$ cat src/rtl/ram_arbiter_if.sv
// Bus bundle between the fetch/load-store requesters, the arbiter and the RAM.
// The arbiter takes the slave view; requesters and the RAM take the master view.
interface ram_arbiter_if #(
    parameter int DATA_WIDTH = 32,
    parameter int ADDR_WIDTH = 12
);
    logic                    i_req;
    logic [ADDR_WIDTH-1:0]   i_addr;
    logic                    i_gnt;
    logic                    i_rvalid;
    logic [DATA_WIDTH-1:0]   i_rdata;

    logic                    d_req;
    logic [DATA_WIDTH/8-1:0] d_we;
    logic [ADDR_WIDTH-1:0]   d_addr;
    logic [DATA_WIDTH-1:0]   d_wdata;
    logic                    d_gnt;
    logic                    d_rvalid;
    logic [DATA_WIDTH-1:0]   d_rdata;

    logic                    ram_en;
    logic [DATA_WIDTH/8-1:0] ram_we;
    logic [ADDR_WIDTH-1:0]   ram_addr;
    logic [DATA_WIDTH-1:0]   ram_wdata;
    logic [DATA_WIDTH-1:0]   ram_rdata;

    modport slave (
        input  i_req, i_addr,
        output i_gnt, i_rvalid, i_rdata,
        input  d_req, d_we, d_addr, d_wdata,
        output d_gnt, d_rvalid, d_rdata,
        output ram_en, ram_we, ram_addr, ram_wdata,
        input  ram_rdata
    );

    modport master (
        output i_req, i_addr,
        input  i_gnt, i_rvalid, i_rdata,
        output d_req, d_we, d_addr, d_wdata,
        input  d_gnt, d_rvalid, d_rdata,
        input  ram_en, ram_we, ram_addr, ram_wdata,
        output ram_rdata
    );
endinterface

$ cat src/rtl/ram_arbiter.sv
// Shares one single-port RAM between fetch (I) and load/store (D).
// D wins by default; a starvation counter hands I the port after MAX_STARVE losses.
module ram_arbiter #(
    parameter int DATA_WIDTH = 32,
    parameter int ADDR_WIDTH = 12,
    parameter int MAX_STARVE = 4
) (
    input  logic          clk,
    input  logic          rst_n,
    ram_arbiter_if.slave  bus
);
    localparam int NB = DATA_WIDTH / 8;

    localparam logic [0:0] PRIO_D = 1'b0;
    localparam logic [0:0] PRIO_I = 1'b1;

    localparam logic [4:0] MAX_S = 5'(MAX_STARVE);

    logic [0:0] prio;
    logic [3:0] starve_cnt;
    logic [4:0] starve_inc;
    logic       i_gnt;
    logic       d_gnt;
    logic       i_lose;

    assign starve_inc = {1'b0, starve_cnt} + 5'd1;
    assign i_lose     = bus.i_req && !i_gnt;

    // Pick at most one winner; nothing is granted while reset is held.
    always_comb begin
        i_gnt = 1'b0;
        d_gnt = 1'b0;
        if (rst_n) begin
            if (bus.i_req && (!bus.d_req || prio == PRIO_I))
                i_gnt = 1'b1;
            else if (bus.d_req)
                d_gnt = 1'b1;
        end
    end

    assign bus.i_gnt = i_gnt;
    assign bus.d_gnt = d_gnt;

    // Steer the winner onto the RAM; idle cycles drive all zeros.
    always_comb begin
        bus.ram_en    = i_gnt | d_gnt;
        bus.ram_we    = '0;
        bus.ram_addr  = '0;
        bus.ram_wdata = '0;
        if (d_gnt) begin
            bus.ram_we    = bus.d_we;
            bus.ram_addr  = bus.d_addr;
            bus.ram_wdata = bus.d_wdata;
        end else if (i_gnt) begin
            bus.ram_addr  = bus.i_addr;
        end
    end

    // Count consecutive cycles where I asks and loses, saturating at 15.
    always_ff @(posedge clk or negedge rst_n) begin
        if (!rst_n)
            starve_cnt <= '0;
        else if (i_lose)
            starve_cnt <= (starve_cnt == 4'hF) ? 4'hF : starve_inc[3:0];
        else
            starve_cnt <= '0;
    end

    // Flip priority to I once starved, back to D after I is served or gives up.
    always_ff @(posedge clk or negedge rst_n) begin
        if (!rst_n)
            prio <= PRIO_D;
        else if (prio == PRIO_D) begin
            if (i_lose && starve_inc >= MAX_S)
                prio <= PRIO_I;
        end else begin
            if (i_gnt || !bus.i_req)
                prio <= PRIO_D;
        end
    end

    // Fetch response: one-cycle pulse, data held until the next response.
    always_ff @(posedge clk or negedge rst_n) begin
        if (!rst_n) begin
            bus.i_rvalid <= 1'b0;
            bus.i_rdata  <= '0;
        end else begin
            bus.i_rvalid <= bus.i_req && i_gnt;
            if (bus.i_req && i_gnt)
                bus.i_rdata <= bus.ram_rdata;
        end
    end

    // Load/store response: writes return the pre-write word as acknowledge.
    always_ff @(posedge clk or negedge rst_n) begin
        if (!rst_n) begin
            bus.d_rvalid <= 1'b0;
            bus.d_rdata  <= '0;
        end else begin
            bus.d_rvalid <= bus.d_req && d_gnt;
            if (bus.d_req && d_gnt)
                bus.d_rdata <= bus.ram_rdata;
        end
    end

    if (NB * 8 != DATA_WIDTH) begin : g_bad_width
        $error("DATA_WIDTH must be a multiple of 8");
    end

endmodule

$ cat src/flat_wrapper.sv
// flat-port wrapper written by rule: the top's interface ports become plain ports
module ram_arbiter_flat 
#(
    parameter int DATA_WIDTH = 32,
    parameter int ADDR_WIDTH = 12,
    parameter int MAX_STARVE = 4
)
  (clk, rst_n, bus_i_req, bus_i_addr, bus_i_gnt, bus_i_rvalid, bus_i_rdata, bus_d_req, bus_d_we, bus_d_addr, bus_d_wdata, bus_d_gnt, bus_d_rvalid, bus_d_rdata, bus_ram_en, bus_ram_we, bus_ram_addr, bus_ram_wdata, bus_ram_rdata);
  ram_arbiter_if #(.DATA_WIDTH(DATA_WIDTH), .ADDR_WIDTH(ADDR_WIDTH)) bus_i ();
  input  logic clk;
  input  logic rst_n;
  input wire logic [$bits(bus_i.i_req)-1:0] bus_i_req;
  input wire logic [$bits(bus_i.i_addr)-1:0] bus_i_addr;
  output wire logic [$bits(bus_i.i_gnt)-1:0] bus_i_gnt;
  output wire logic [$bits(bus_i.i_rvalid)-1:0] bus_i_rvalid;
  output wire logic [$bits(bus_i.i_rdata)-1:0] bus_i_rdata;
  input wire logic [$bits(bus_i.d_req)-1:0] bus_d_req;
  input wire logic [$bits(bus_i.d_we)-1:0] bus_d_we;
  input wire logic [$bits(bus_i.d_addr)-1:0] bus_d_addr;
  input wire logic [$bits(bus_i.d_wdata)-1:0] bus_d_wdata;
  output wire logic [$bits(bus_i.d_gnt)-1:0] bus_d_gnt;
  output wire logic [$bits(bus_i.d_rvalid)-1:0] bus_d_rvalid;
  output wire logic [$bits(bus_i.d_rdata)-1:0] bus_d_rdata;
  output wire logic [$bits(bus_i.ram_en)-1:0] bus_ram_en;
  output wire logic [$bits(bus_i.ram_we)-1:0] bus_ram_we;
  output wire logic [$bits(bus_i.ram_addr)-1:0] bus_ram_addr;
  output wire logic [$bits(bus_i.ram_wdata)-1:0] bus_ram_wdata;
  input wire logic [$bits(bus_i.ram_rdata)-1:0] bus_ram_rdata;
  assign bus_i.i_req = bus_i_req;
  assign bus_i.i_addr = bus_i_addr;
  assign bus_i_gnt = bus_i.i_gnt;
  assign bus_i_rvalid = bus_i.i_rvalid;
  assign bus_i_rdata = bus_i.i_rdata;
  assign bus_i.d_req = bus_d_req;
  assign bus_i.d_we = bus_d_we;
  assign bus_i.d_addr = bus_d_addr;
  assign bus_i.d_wdata = bus_d_wdata;
  assign bus_d_gnt = bus_i.d_gnt;
  assign bus_d_rvalid = bus_i.d_rvalid;
  assign bus_d_rdata = bus_i.d_rdata;
  assign bus_ram_en = bus_i.ram_en;
  assign bus_ram_we = bus_i.ram_we;
  assign bus_ram_addr = bus_i.ram_addr;
  assign bus_ram_wdata = bus_i.ram_wdata;
  assign bus_i.ram_rdata = bus_ram_rdata;
  ram_arbiter #(.DATA_WIDTH(DATA_WIDTH), .ADDR_WIDTH(ADDR_WIDTH), .MAX_STARVE(MAX_STARVE)) u_core (.clk(clk), .rst_n(rst_n), .bus(bus_i));
endmodule
$ cat config.mk
export PLATFORM = asap7
export DESIGN_NAME = ram_arbiter_flat
export DESIGN_NICKNAME = d
export VERILOG_FILES = /design/src/rtl/ram_arbiter_if.sv /design/src/rtl/ram_arbiter.sv /design/src/flat_wrapper.sv
export SDC_FILE = /design/constraint.sdc
export NUM_CORES = 1
export LEC_CHECK = 0
export BUFFER_PORTS_ARGS = -buffer_cell BUFx4_ASAP7_75t_R
export CAP_MARGIN = 20
export CORE_MARGIN = 1.5
export CORE_UTILIZATION = 30
export CORNER = WC
export DETAILED_ROUTE_END_ITERATION = 8
export SLEW_MARGIN = 10
export SYNTH_ARGS = -nofsm -noshare
export SYNTH_HDL_FRONTEND = slang
export SYNTH_SLANG_ARGS = --single-unit
export TNS_END_PERCENT = 10
$ cat constraint.sdc
# times in ps, capacitances in fF
create_clock -name clk -period 426 [get_ports clk]
set_input_delay 85.2 -clock clk [delete_from_list [all_inputs] [get_ports clk]]
set_output_delay 85.2 -clock clk [all_outputs]
set_load 3 [all_outputs]
==> Yosys cells after proc, flatten, opt, wreduce, memory -nomap -nowiden <==
Cells that the tools add are included.
{ "classes": {"mux": 14, "eq_ne": 1, "bitwise_logic": 1, "n_reduce_logical": 10, "addsub": 1, "order_cmp": 1} }
{ "op_table": {"columns": ["op", "count"], "rows": [
  ["$mux W32", 1],
  ["$mux W12", 2],
  ["$mux W4", 3],
  ["$mux W1", 8],
  ["$add A4 B1 Y5 const B", 1],
  ["$ge A5 B3 Y1 const B", 1],
  ["$logic_and A1 B1 Y1", 5],
  ["$eq A4 B4 Y1 const B", 1],
  ["$logic_not A1 Y1", 3],
  ["$logic_or A1 B1 Y1", 2],
  ["$or A1 B1 Y1", 1]
]} }
{ "totals": {"wordCells": 34, "output_inout_bits": 117, "regBits": 71} }

==> Depth between registers and ports, before layout <==
Gate-level depths: netlist of run 1.
{ "logic_depth": {"depth_word": 10, "ltp_mapped": 6, "ltp_nobuf": 4} }

==> Worst setup path after synthesis of run 1 <==
No wires, ideal clock.
{ "synth_path": {"path_type": "flip-flop to output port", "start": "register u_core.prio", "end": "output bus_ram_addr[10]", "path_buffers": 3, "path_stages_with_launch": 7, "setup_slack_ps": 34.1, "t_arrival_ps": 306.7, "required_time_ps": 340.8, "path_cell_list": "DFFASRHQNx1 -> BUFx6f -> OAI21x1 -> INVx2 -> BUFx6f -> AO32x1 -> BUFx3"} }
{ "synth_via": {"elab_chain_cells": 6, "elab_cells_between_ends": 8} }
{ "synth_rtl": {"columns": ["element", "line_no", "source"], "rows": [
  ["start, declared", "ram_arbiter.sv:19", "logic [0:0] prio;"],
  ["start signal, assigned", "ram_arbiter.sv:72", "prio <= PRIO_D;"],
  ["start signal, assigned", "ram_arbiter.sv:75", "prio <= PRIO_I;"],
  ["start signal, assigned", "ram_arbiter.sv:78", "prio <= PRIO_D;"],
  ["$logic_or A1 B1 Y1 *", "ram_arbiter.sv:34", "if (bus.i_req && (!bus.d_req || prio == PRIO_I))"],
  ["$logic_and A1 B1 Y1 *", "ram_arbiter.sv:34", null],
  ["$mux W1", "ram_arbiter.sv:34", null],
  ["$mux W1", "ram_arbiter.sv:33", "if (rst_n) begin"],
  ["$mux W12", "ram_arbiter.sv:54", "end else if (i_gnt) begin"],
  ["$mux W12 *", "ram_arbiter.sv:50", "if (d_gnt) begin"],
  ["end, declared", "flat_wrapper.sv:26", "output wire logic [$bits(bus_i.ram_addr)-1:0] bus_ram_addr;"]
]} }
Every way passes the cells marked *; elsewhere a longest branch is shown, timed or not.

==> Worst setup path in the final report of run 1 <==
{ "layout_path": {"start": "register u_core.prio", "end": "output bus_ram_wdata[7]"} }
{ "layout_via": {"elab_chain_cells": 5} }
{ "layout_rtl": {"columns": ["element", "line_no", "source"], "rows": [
  ["$logic_or A1 B1 Y1", "ram_arbiter.sv:34", null],
  ["$logic_and A1 B1 Y1", "ram_arbiter.sv:34", null],
  ["$mux W1", "ram_arbiter.sv:34", null],
  ["$mux W1", "ram_arbiter.sv:33", null],
  ["$mux W32", "ram_arbiter.sv:50", null],
  ["end, declared", "flat_wrapper.sv:27", "output wire logic [$bits(bus_i.ram_wdata)-1:0] bus_ram_wdata;"]
]} }
No other way between the ends.

==> qor.yml, run 1 <==
run_status:
  outcome: "finished with violations"
  violations: "negative setup slack"
sta:
  fin_crit_sh_pct: 114
  skew_ps: 6.82
  rsz0062_at_grt: "true"
  worst_pin_slew_ps: 206
  worst_slack_ps: -61.3
  drv_slew: 0
  clock.fmax_mhz: 2050
  finalSetupViolCount: 51
  hold_violations: 0
  max-slew-margin-rel_pct: 35.7
  fin_crit_ps: 487
hold_path:
  hp-start: "bus_i_req"
  min_path_type: "in2reg"
  hold_depth: 2
  whs_endpoint: "u_core.starve_cnt[2]"
clock_network:
  clk_latency_ps: 91
  cts_tree: "done"
  root_buffer: "BUFx4"
  cts_buffers: 9
  holdBufCountCts: 0
  clock-sinks: 71
  path_clk_slew_ps: 37
  h-tree-depth: 3
  clk_path_buf_depth: 2
final_layout:
  num-nets-final: 754
  areaGrowthSynthToFinish_pct: 57.1
  antennaDiodeCount: 0
  final_util_pct: 48.3
  final_cells: 759
  final_cell_mix: "181 x BUFx4, 71 x INVx1, 71 x DFFASRHQNx1, 71 x TIEHIx1, 64 x AO21x1"
  finalInstanceArea_sq_um: 82.8
  layout_commonest_cell: "BUFx4"
  drive_gt1_share_pct: 49.6
worst_setup_path:
  reg2regPathDepth: 4
  worstSetupPathType: "reg2out"
  reg2reg_to: "u_core.bus.d_rdata[24]"
  required_ps: 341
  r2r_slack_ps: 29
  start_kind: "flop"
  timing.rr.start: "u_core.prio"
  critPathCaptureType: "output port"
  arrival_ps: 402
  cp_max_fo: 15
grt:
  overflow: 0
  track_usage_pct: 7.92
  grt_max_degree: 59
  grt_pass1_vias: 4449
  grt_pass1_wl_mm: 2.63
power:
  intPower_mw: 0.302
  p_leak_nw: 1070
  clockPowerShare_pct: 25.9
  p_sw_share_pct: 32.8
  p_per_area_mw_per_mm2: 5450
  finalPower_mw: 0.451
  vdd_drop_max_v: 0.00151
  p_seq_share_pct: 35.2
  p_switching_mw: 0.148
  pwr-share-comb_pct: 38.9
route:
  via_per_inst: 6.30
  via_count: 4784
  ant_nets: 0
  drc_errors: 0
  routed_wl_mm: 1.77
  wl_m4_microns: 252
  top_layer: "M5"
  wl_per_cell_microns: 2.33
  routedLengthm2_microns: 652
  drt_first_pass_iters: 4
  drt_iter0_drc: 89
  wl_m3_microns: 789
yosys:
  yosysTopAreaCell: "DFFASRHQNx1"
  ys_ff_latch: 71
  syn_area_sq_um: 52.7
  synth_cells: 383
  ys_warn_count: 1
  yosysSeqAreaShare_pct: 51.1
  synth_top_area_share_pct: 51.1
  synth_cell_types: 22
  avgSynthCellArea_sq_um: 0.138
  synthTopCellsByArea: "DFFASRHQNx1 51%, AO21x1 11%, OA211x2 7.5%, AND2x2 6.1%, INVx1 5.9%"
floorplan:
  ioPinCount: 213
  start_util_pct: 30.7
  core_sq_um: 171
  rows: 48
  die_x_microns: 16.3
  die-area_sq_um: 264
  die_h_microns: 16.3
place:
  io_buffer_count: 212
  globalplace.congestion: 0.549
  dpl-instance-area_sq_um: 78.2
  dp_hpwl_mm: 1.39
  dp.cells: 738
run:
  maxCapViolations: 0
## power by group through the flow
stage	logic, mW	registers, mW	clock network (mW)
CTS	0.177	0.159	0.118
global route	0.184	0.160	0.122
detailed placement	0.170	0.162	0
finish	0.176	0.159	0.117
floorplan	0.0916	0.161	0
global placement	0.170	0.162	0
## worst max-delay path by stage
stage | to | depth (start not counted) | from | slack (ps)
after floorplan | bus_ram_addr[10] | 6 | u_core.prio | 34
after global placement | bus_ram_addr[11] | 7 | rst_n | 4
after detailed placement | bus_ram_addr[1] | 7 | rst_n | 0.8
after CTS | bus_ram_en | 4 | u_core.prio | -64
after global routing | bus_ram_wdata[7] | 5 | u_core.prio | -79
final | bus_ram_wdata[7] | 5 | u_core.prio | -61
## cell families after synthesis
group                  synth area share [%]
AOI/OAI and AO/OA                      22.6
other                                0.0830
and+or+nand+nor                        13.0
DFF                                    51.1
buffers and inverters                  13.2
## worst max-delay path, cell delays in order, from the launching register on
cell	delay, ps
DFFASRHQNx1	117
OAI21x1	38
INVx3	35
BUFx6f	43
AND2x2	33
BUFx4	43
## sequential cells by signal (all words and copies together) (netlist names)
signal,flops
u_core.bus.d_rdata,32
u_core.bus.i_rdata,32
u_core.starve_cnt,4
u_core.bus.d_rvalid,1
u_core.bus.i_rvalid,1
u_core.prio,1
## routing by layer
layer,vias up,GRT usage [%]
M4,75,3.81
M1,1727,-
M7,-,0
M6,0,0
M5,0,2.39
M2,2607,17.3
M3,375,15.2
## through the flow
stage	hold slack (ps)	worst slack (ps)	TNS, ps
6_report	31.7	-61.3	-2485
5_1_grt	28.3	-78.6	-3330
4_1_cts	30.8	-64.1	-2610
3_5_place_dp	84.9	0.797	0
3_3_place_gp	83.6	4.08	0
2_1_floorplan	57.0	34.1	0
## cell usage after synthesis
cell and count:
OA211x2 34, OAI21x1 2, DFFASRHQNx1 71, INVx1 71, AO21x1 64, NAND2x1 5
AOI211x1 1, BUFx4f 3, AND3x1 30, AND2x2 37, TIEHIx1 1, OR3x1 2
AND2x4 1, OA21x2 2, AOI21x1 3, INVx2 2, BUFx6f 4, BUFx3 13
BUFx2 23, OR4x1 1, AND4x1 1, AO32x1 12
## what timing repair did
item | in CTS | in global routing
gates cloned | 4 | 0
gates resized for setup | 86 | 1
setup endpoints to repair | 51 | 51
setup buffers | 1 | 0
pin swaps | 12 | 1
## area by class of cell
class / instances / area (sq um)
inverter: 73 / 3.24
tap: 96 / 2.80
tie: 71 / 3.11
timing repair buffer: 237 / 25.6
fill: 918 / 88.7
sequential: 71 / 26.9
clock buffer: 13 / 1.68
clock inverter: 3 / 0.262
multi-input combinational: 195 / 19.2
No activity file was read; power rests on OpenSTA's default activity.
==> run 2, diff against run 1 <==
- REMOVE_ABC_BUFFERS: default -> 1
==> qor.yml, run 2 (synthesized netlist as in run 1, its figures left out) <==
route:
  drt_iter0_drc: 101  # +13%
  wl_per_cell_microns: 2.27  # -2.6%
  via_count: 4700  # -1.8%
  drt_first_pass_iters: 3  # -1
  drc_errors: 0  # unchanged
  routed_wl_mm: 1.72  # -2.8%
  ant_nets: 0  # unchanged
  via_per_inst: 6.21  # -1.5%
sta:
  max-slew-margin-rel_pct: 27.5  # -8.2 points
  drv_slew: 0  # unchanged
  finalSetupViolCount: 51  # unchanged
  holdWs_ps: 28.2  # -3.56 ps
  skew_ps: 6.42  # -0.409 ps
  worst_slack_ps: -63.7  # -2.47 ps
  rsz0062_at_grt: "true"
  fin_crit_sh_pct: 115  # +0.58 points
  worst_pin_slew_ps: 232  # +26.3 ps
  clock.fmax_mhz: 2040  # -0.50%
  hold_violations: 0  # unchanged
  tns_ps: -2450  # +34.6 ps
  fin_crit_ps: 490  # +2.47 ps
final_layout:
  areaGrowthSynthToFinish_pct: 56.5
  fillerInstances: 900  # -2.0%
  finalInstanceArea_sq_um: 82.4  # -0.39%
  drive_gt1_share_pct: 49.9  # +0.30 points
  final_cell_mix: "180 x BUFx4, 71 x DFFASRHQNx1, 71 x TIEHIx1"
  largestRegisters: "u_core.bus.d_rdata x32, u_core.bus.i_rdata x32, u_core.starve_cnt x4"
  num-nets-final: 752  # -0.27%
  final_cells: 757  # -0.26%
  layout_commonest_cell: "BUFx4"
  regArea_sq_um: 26.9  # unchanged
  final_util_pct: 48.1  # -0.19 points
  multi_input_area_sq_um: 18.9  # -1.2%
  antennaDiodeCount: 0  # unchanged
power:
  p_per_area_mw_per_mm2: 5580  # +2.3%
  finalPower_mw: 0.460  # +1.9%
  p_leak_nw: 1050  # -1.7%
  vdd_drop_max_v: 0.00161  # +6.5%
hold_path:
  hp-start: "bus_i_req"
  min_path_type: "in2reg"
place:
  globalplace.congestion: 0.562  # +2.4%
  io_buffer_count: 212  # unchanged
  dp.cells: 734  # -0.54%
  dpl-instance-area_sq_um: 78.0  # -0.32%
  dp_hpwl_mm: 1.30  # -6.3%
  place_worst_setup_slack_ps: -0.0578  # -0.855 ps
grt:
  overflow: 0  # unchanged
  grt_max_degree: 74  # +25%
  track_usage_pct: 7.67  # -0.25 points
  grt_pass1_vias: 4337  # -2.5%
  grt_pass1_wl_mm: 2.53  # -3.8%
run_status:
  violations: "negative setup slack"
  outcome: "finished with violations"
floorplan:
  ioPinCount: 213  # unchanged
  die-area_sq_um: 264  # unchanged
  core_sq_um: 171  # unchanged
  die_h_microns: 16.3  # unchanged
  rows: 48  # unchanged
  start_util_pct: 30.7  # unchanged
  die_x_microns: 16.3  # unchanged
worst_setup_path:
  arrival_ps: 405  # +2 ps
  timing.rr.start: "u_core.prio"
  critPathCaptureType: "output port"
  cp-startpoint: "u_core.prio"
  r2r_slack_ps: 28  # about the same
  start_kind: "flop"
  reg2regPathDepth: 6  # +2
  cp_max_fo: 6  # -9
  required_ps: 341  # about the same
  cp-endpoint: "bus_ram_addr[9]"
  reg2reg_to: "u_core.bus.i_rdata[8]"
  worstSetupPathType: "reg2out"
clock_network:
  clock-sinks: 71  # unchanged
  cts_tree: "done"
  clk_path_buf_depth: 2  # unchanged
  path_clk_slew_ps: 35  # -2 ps
  clk_latency_ps: 92  # about the same
  h-tree-depth: 3  # unchanged
  root_buffer: "BUFx4"
  cts_buffers: 9  # unchanged
  holdBufCountCts: 0  # unchanged
run:
  maxCapViolations: 0  # unchanged
==> run 2: changes by cell type in the layout (fill, tap and decap cells not counted), sizes merged <==
cell / previous run / this run
BUF: 250 / 251
INV: 76 / 73
==> run 2: report_power, final <==
group	internal, mW	switching, mW	total [mW]
registers	0.152	0.00719	0.159
logic	0.0893	0.0838	0.174
clock network	0.0743	0.0524	0.127
==> run 2: worst min path at each step <==
stage / depth (start not counted) / endpoint / slack (ps)
after global routing: 2 / u_core.starve_cnt[2] / 19
after detailed placement: 1 / u_core.bus.d_rdata[0] / 85
after CTS: 2 / u_core.starve_cnt[2] / 24
after floorplan: 0 / u_core.bus.d_rdata[0] / 57
after global placement: 1 / u_core.bus.d_rdata[0] / 85
final: 2 / u_core.starve_cnt[2] / 28
==> run 2: timing repair <==
action,in CTS,in global routing
gates cloned,5,0
gates resized for setup,76,1
setup endpoints to repair,51,52
pin swaps,13,0
setup buffers,2,0
==> run 2: per-layer routing <==
layer | GRT usage, % | part of all wire [%] | wire, microns
M7 | 0 | 0 | 0
M6 | 0 | 0 | 0
M5 | 2.56 | 4.1 | 70
M4 | 3.93 | 15 | 250
M3 | 13.9 | 43 | 737
M2 | 17.4 | 38 | 662
==> run 2: worst max-delay path: stages, from the launching register on <==
cell	delay, ps
DFFASRHQNx1	104
OAI21x1	44
INVx3	39
BUFx6f	39
AO32x1	53
BUFx6f	32
==> run 2: cell type report <==
| class | instances | area share, % |
|---|---|---|
| clock buffer | 16 | 2.62 |
| inverter | 73 | 3.94 |
| multi-input combinational | 195 | 23.0 |
| sequential | 71 | 32.6 |
| tap | 96 | 3.40 |
| tie | 71 | 3.77 |
| timing repair buffer | 235 | 30.7 |
==> run 3, diff against run 2 <==
- ABC_AREA: default -> 1
==> qor.yml, run 3 <==
run_status:
  outcome: "finished with violations"
  violations: "negative setup slack"
clock_network:
  path_clk_slew_ps: 36  # about the same
  cts_buffers: 9  # unchanged
  cts_tree: "done"
  clk_latency_ps: 93  # about the same
  root_buffer: "BUFx4"
  clk_path_buf_depth: 2  # unchanged
  h-tree-depth: 3  # unchanged
  clock-sinks: 71  # unchanged
final_layout:
  fillerInstances: 1160  # +29%
  largestRegisters: "u_core.bus.d_rdata x32, u_core.bus.i_rdata x32, u_core.starve_cnt x4"
  antennaDiodeCount: 0  # unchanged
  finalInstanceArea_sq_um: 102  # +23%
  areaGrowthSynthToFinish_pct: 45.6
  layout_commonest_cell: "BUFx4"
  regArea_sq_um: 26.9  # unchanged
  drive_gt1_share_pct: 51.2  # +1.3 points
  multi_input_area_sq_um: 36.3  # +92%
  final_cell_mix: "188 x BUFx4, 84 x NAND2x2, 71 x DFFASRHQNx1, 71 x TIEHIx1, 70 x INVx1"
  num-nets-final: 852  # +13%
sta:
  clock.fmax_mhz: 2020  # -1.1%
  drv_slew: 0  # unchanged
  skew_ps: 6.07  # -0.345 ps
  fin_crit_sh_pct: 116  # +1.2 points
  fin_crit_ps: 495  # +5.20 ps
  worst_pin_slew_ps: 211  # -21.3 ps
  finalSetupViolCount: 51  # unchanged
  hold_violations: 0  # unchanged
  worst_slack_ps: -68.9  # -5.20 ps
  rsz0062_at_grt: "true"
  max-slew-margin-rel_pct: 34.2  # +6.6 points
yosys:
  syn_area_sq_um: 69.8  # +33%
  synth_cells: 460  # +20%
  synth_most_common_cell: "NAND2x2"
  synthArstFlopShare_pct: 100  # unchanged
  synth_cell_types: 21  # -4.5%
  ys_warn_count: 1  # unchanged
  avgSynthCellArea_sq_um: 0.152  # +10%
  yosysTopAreaCell: "DFFASRHQNx1"
  ys_top_cells_by_count: "82 x NAND2x2, 71 x DFFASRHQNx1, 70 x INVx1, 64 x OAI21x1, 45 x NAND3x1"
  yosysSeqAreaShare_pct: 38.5  # -13 points
  synth_top_area_share_pct: 38.5  # -13 points
  ys.flop_type: "DFFASRHQNx1"
  ys_ff_latch: 71  # unchanged
  synthTopCellsByArea: "DFFASRHQNx1 39%, NAND2x2 17%, OAI21x1 11%, NAND3x1 10%, NAND2x1 5.3%"
power:
  finalPower_mw: 0.508  # +11%
  p_leak_nw: 1220  # +16%
  vdd_drop_max_v: 0.00140  # -13%
  p_per_area_mw_per_mm2: 5000  # -10%
place:
  dpl-instance-area_sq_um: 96.0  # +23%
  place_worst_setup_slack_ps: 0.426  # +0.484 ps
  dp_hpwl_mm: 1.35  # +4.2%
  io_buffer_count: 212  # unchanged
  globalplace.congestion: 0.579  # +3.0%
grt:
  track_usage_pct: 6.36  # -1.3 points
  overflow: 0  # unchanged
  grt_pass1_vias: 4726  # +9.0%
  grt_pass1_wl_mm: 2.68  # +5.8%
  grt_max_degree: 49  # -34%
route:
  drt_iter0_drc: 84  # -17%
  drc_errors: 0  # unchanged
  routed_wl_mm: 1.76  # +2.3%
  via_per_inst: 5.64  # -9.2%
  via_count: 4922  # +4.7%
  drt_first_pass_iters: 3  # unchanged
  ant_nets: 0  # unchanged
  wl_per_cell_microns: 2.02  # -11%
worst_setup_path:
  cp_max_fo: 10  # +4
  max_stage_delay_ps: 103  # -2 ps
  timing.rr.start: "u_core.prio"
  reg2regPathDepth: 5  # -1
  reg2reg_to: "u_core.bus.d_rdata[5]"
  required_ps: 341  # about the same
  critPathSlowestCell: "DFFASRHQNx1"
  critPathCaptureType: "output port"
  start_kind: "flop"
  arrival_ps: 410  # +5 ps
  r2r_slack_ps: 12  # -16 ps
  cp-endpoint: "bus_ram_wdata[30]"
  worstPathCellList: "NAND2x1, AOI21x1, BUFx3, BUFx12f, AND2x2, BUFx4"
  worstSetupPathType: "reg2out"
  cp-startpoint: "u_core.prio"
floorplan:
  die-area_sq_um: 333  # +26%
  rows: 56  # +17%
  ioPinCount: 213  # unchanged
  die_h_microns: 18.3  # +12%
  core_sq_um: 230  # +34%
  start_util_pct: 30.3  # -0.39 points
  die_x_microns: 18.3  # +12%
hold_path:
  min_path_type: "in2async"
run:
  maxCapViolations: 0  # unchanged
## run 3: cell types whose count changed in the layout (fill, tap and decap cells not counted), sizes merged, moves of 2 or more
cell | before | now
BUF | 251 | 263
OA211 | 34 | 0
AND3 | 30 | 0
NAND3 | 0 | 45
AO32 | 12 | 0
NAND2 | 5 | 124
OAI21 | 2 | 64
AOI21 | 3 | 7
NOR2 | 0 | 3
AO21 | 64 | 2
OR3 | 2 | 0
OA21 | 2 | 0
## run 3: kinds of logic (layout without fill, tap and decap cells)
group           after synthesis  count (layout)  synth area share (%)
xor+xnor                      2               2                 0.459
flops                        71              71                  38.5
other cells                   1              71                0.0626
compound gates               73              73                  12.1
buf+inv                     104             335                  10.3
simple gates                209             209                  38.5
## run 3: worst min-delay path by stage
| stage | to | cells past startpoint | slack (ps) | startpoint |
|---|---|---|---|---|
| floorplan | u_core.bus.d_rdata[0] | 0 | 57 | rst_n |
| global placement | u_core.bus.d_rdata[6] | 1 | 79 | rst_n |
| detailed placement | u_core.bus.d_rdata[6] | 1 | 78 | rst_n |
| CTS | u_core.bus.d_rdata[6] | 2 | 2 | rst_n |
| global route | u_core.bus.d_rdata[19] | 2 | 17 | rst_n |
| finish | u_core.bus.d_rdata[19] | 2 | 20 | rst_n |
## run 3: metrics by stage
step | TNS (ps) | std cells | util [%] | hold slack, ps
3_3_place_gp | 0 | 842 | 41.7 | 78.7
5_1_grt | -4205 | 873 | 44.2 | 16.5
3_5_place_dp | 0 | 842 | 41.7 | 78.5
4_1_cts | -3242 | 869 | 43.4 | 1.65
6_report | -3039 | 873 | 44.2 | 20.4
2_1_floorplan | -69806 | 497 | - | 57.0
## run 3: report_power, final
part / internal, mW / switching, mW
registers: 0.154 / 0.00685
clock network: 0.0660 / 0.0555
logic: 0.103 / 0.122
## run 3: final cells by class
class	count	area share [%]
clock buffer	15	1.89
clock inverter	1	0.0717
inverter	71	3.08
multi-input combinational	284	35.7
sequential	71	26.5
tap	112	3.21
tie	71	3.05
timing repair buffer	248	26.5
## run 3: critical path: cells and delay by family, from the launching register on
kind,cells,cell delay [ps]
DFF,1,103
buffers and inverters,3,121
AOI/OAI and AO/OA,1,27
and+or+nand+nor,2,66
## run 3: repair_timing
item	in CTS	in global routing
cloned	4	2
resized for setup	39	43
hold buffers	1	1
hold endpoints to repair	1	1
pin swaps	2	8
setup endpoints to repair	51	73
setup buffers	6	1
## run 3: metal layers
metal  GRT usage, %  vias to the layer above  wire length (microns)
M3             10.1                      326                    693
M2             13.1                     2605                    654
M1                -                     1917                      -
M7                0                        -                      0
M5             1.89                        2                     61
M6                0                        0                      0
M4             6.87                       72                    350
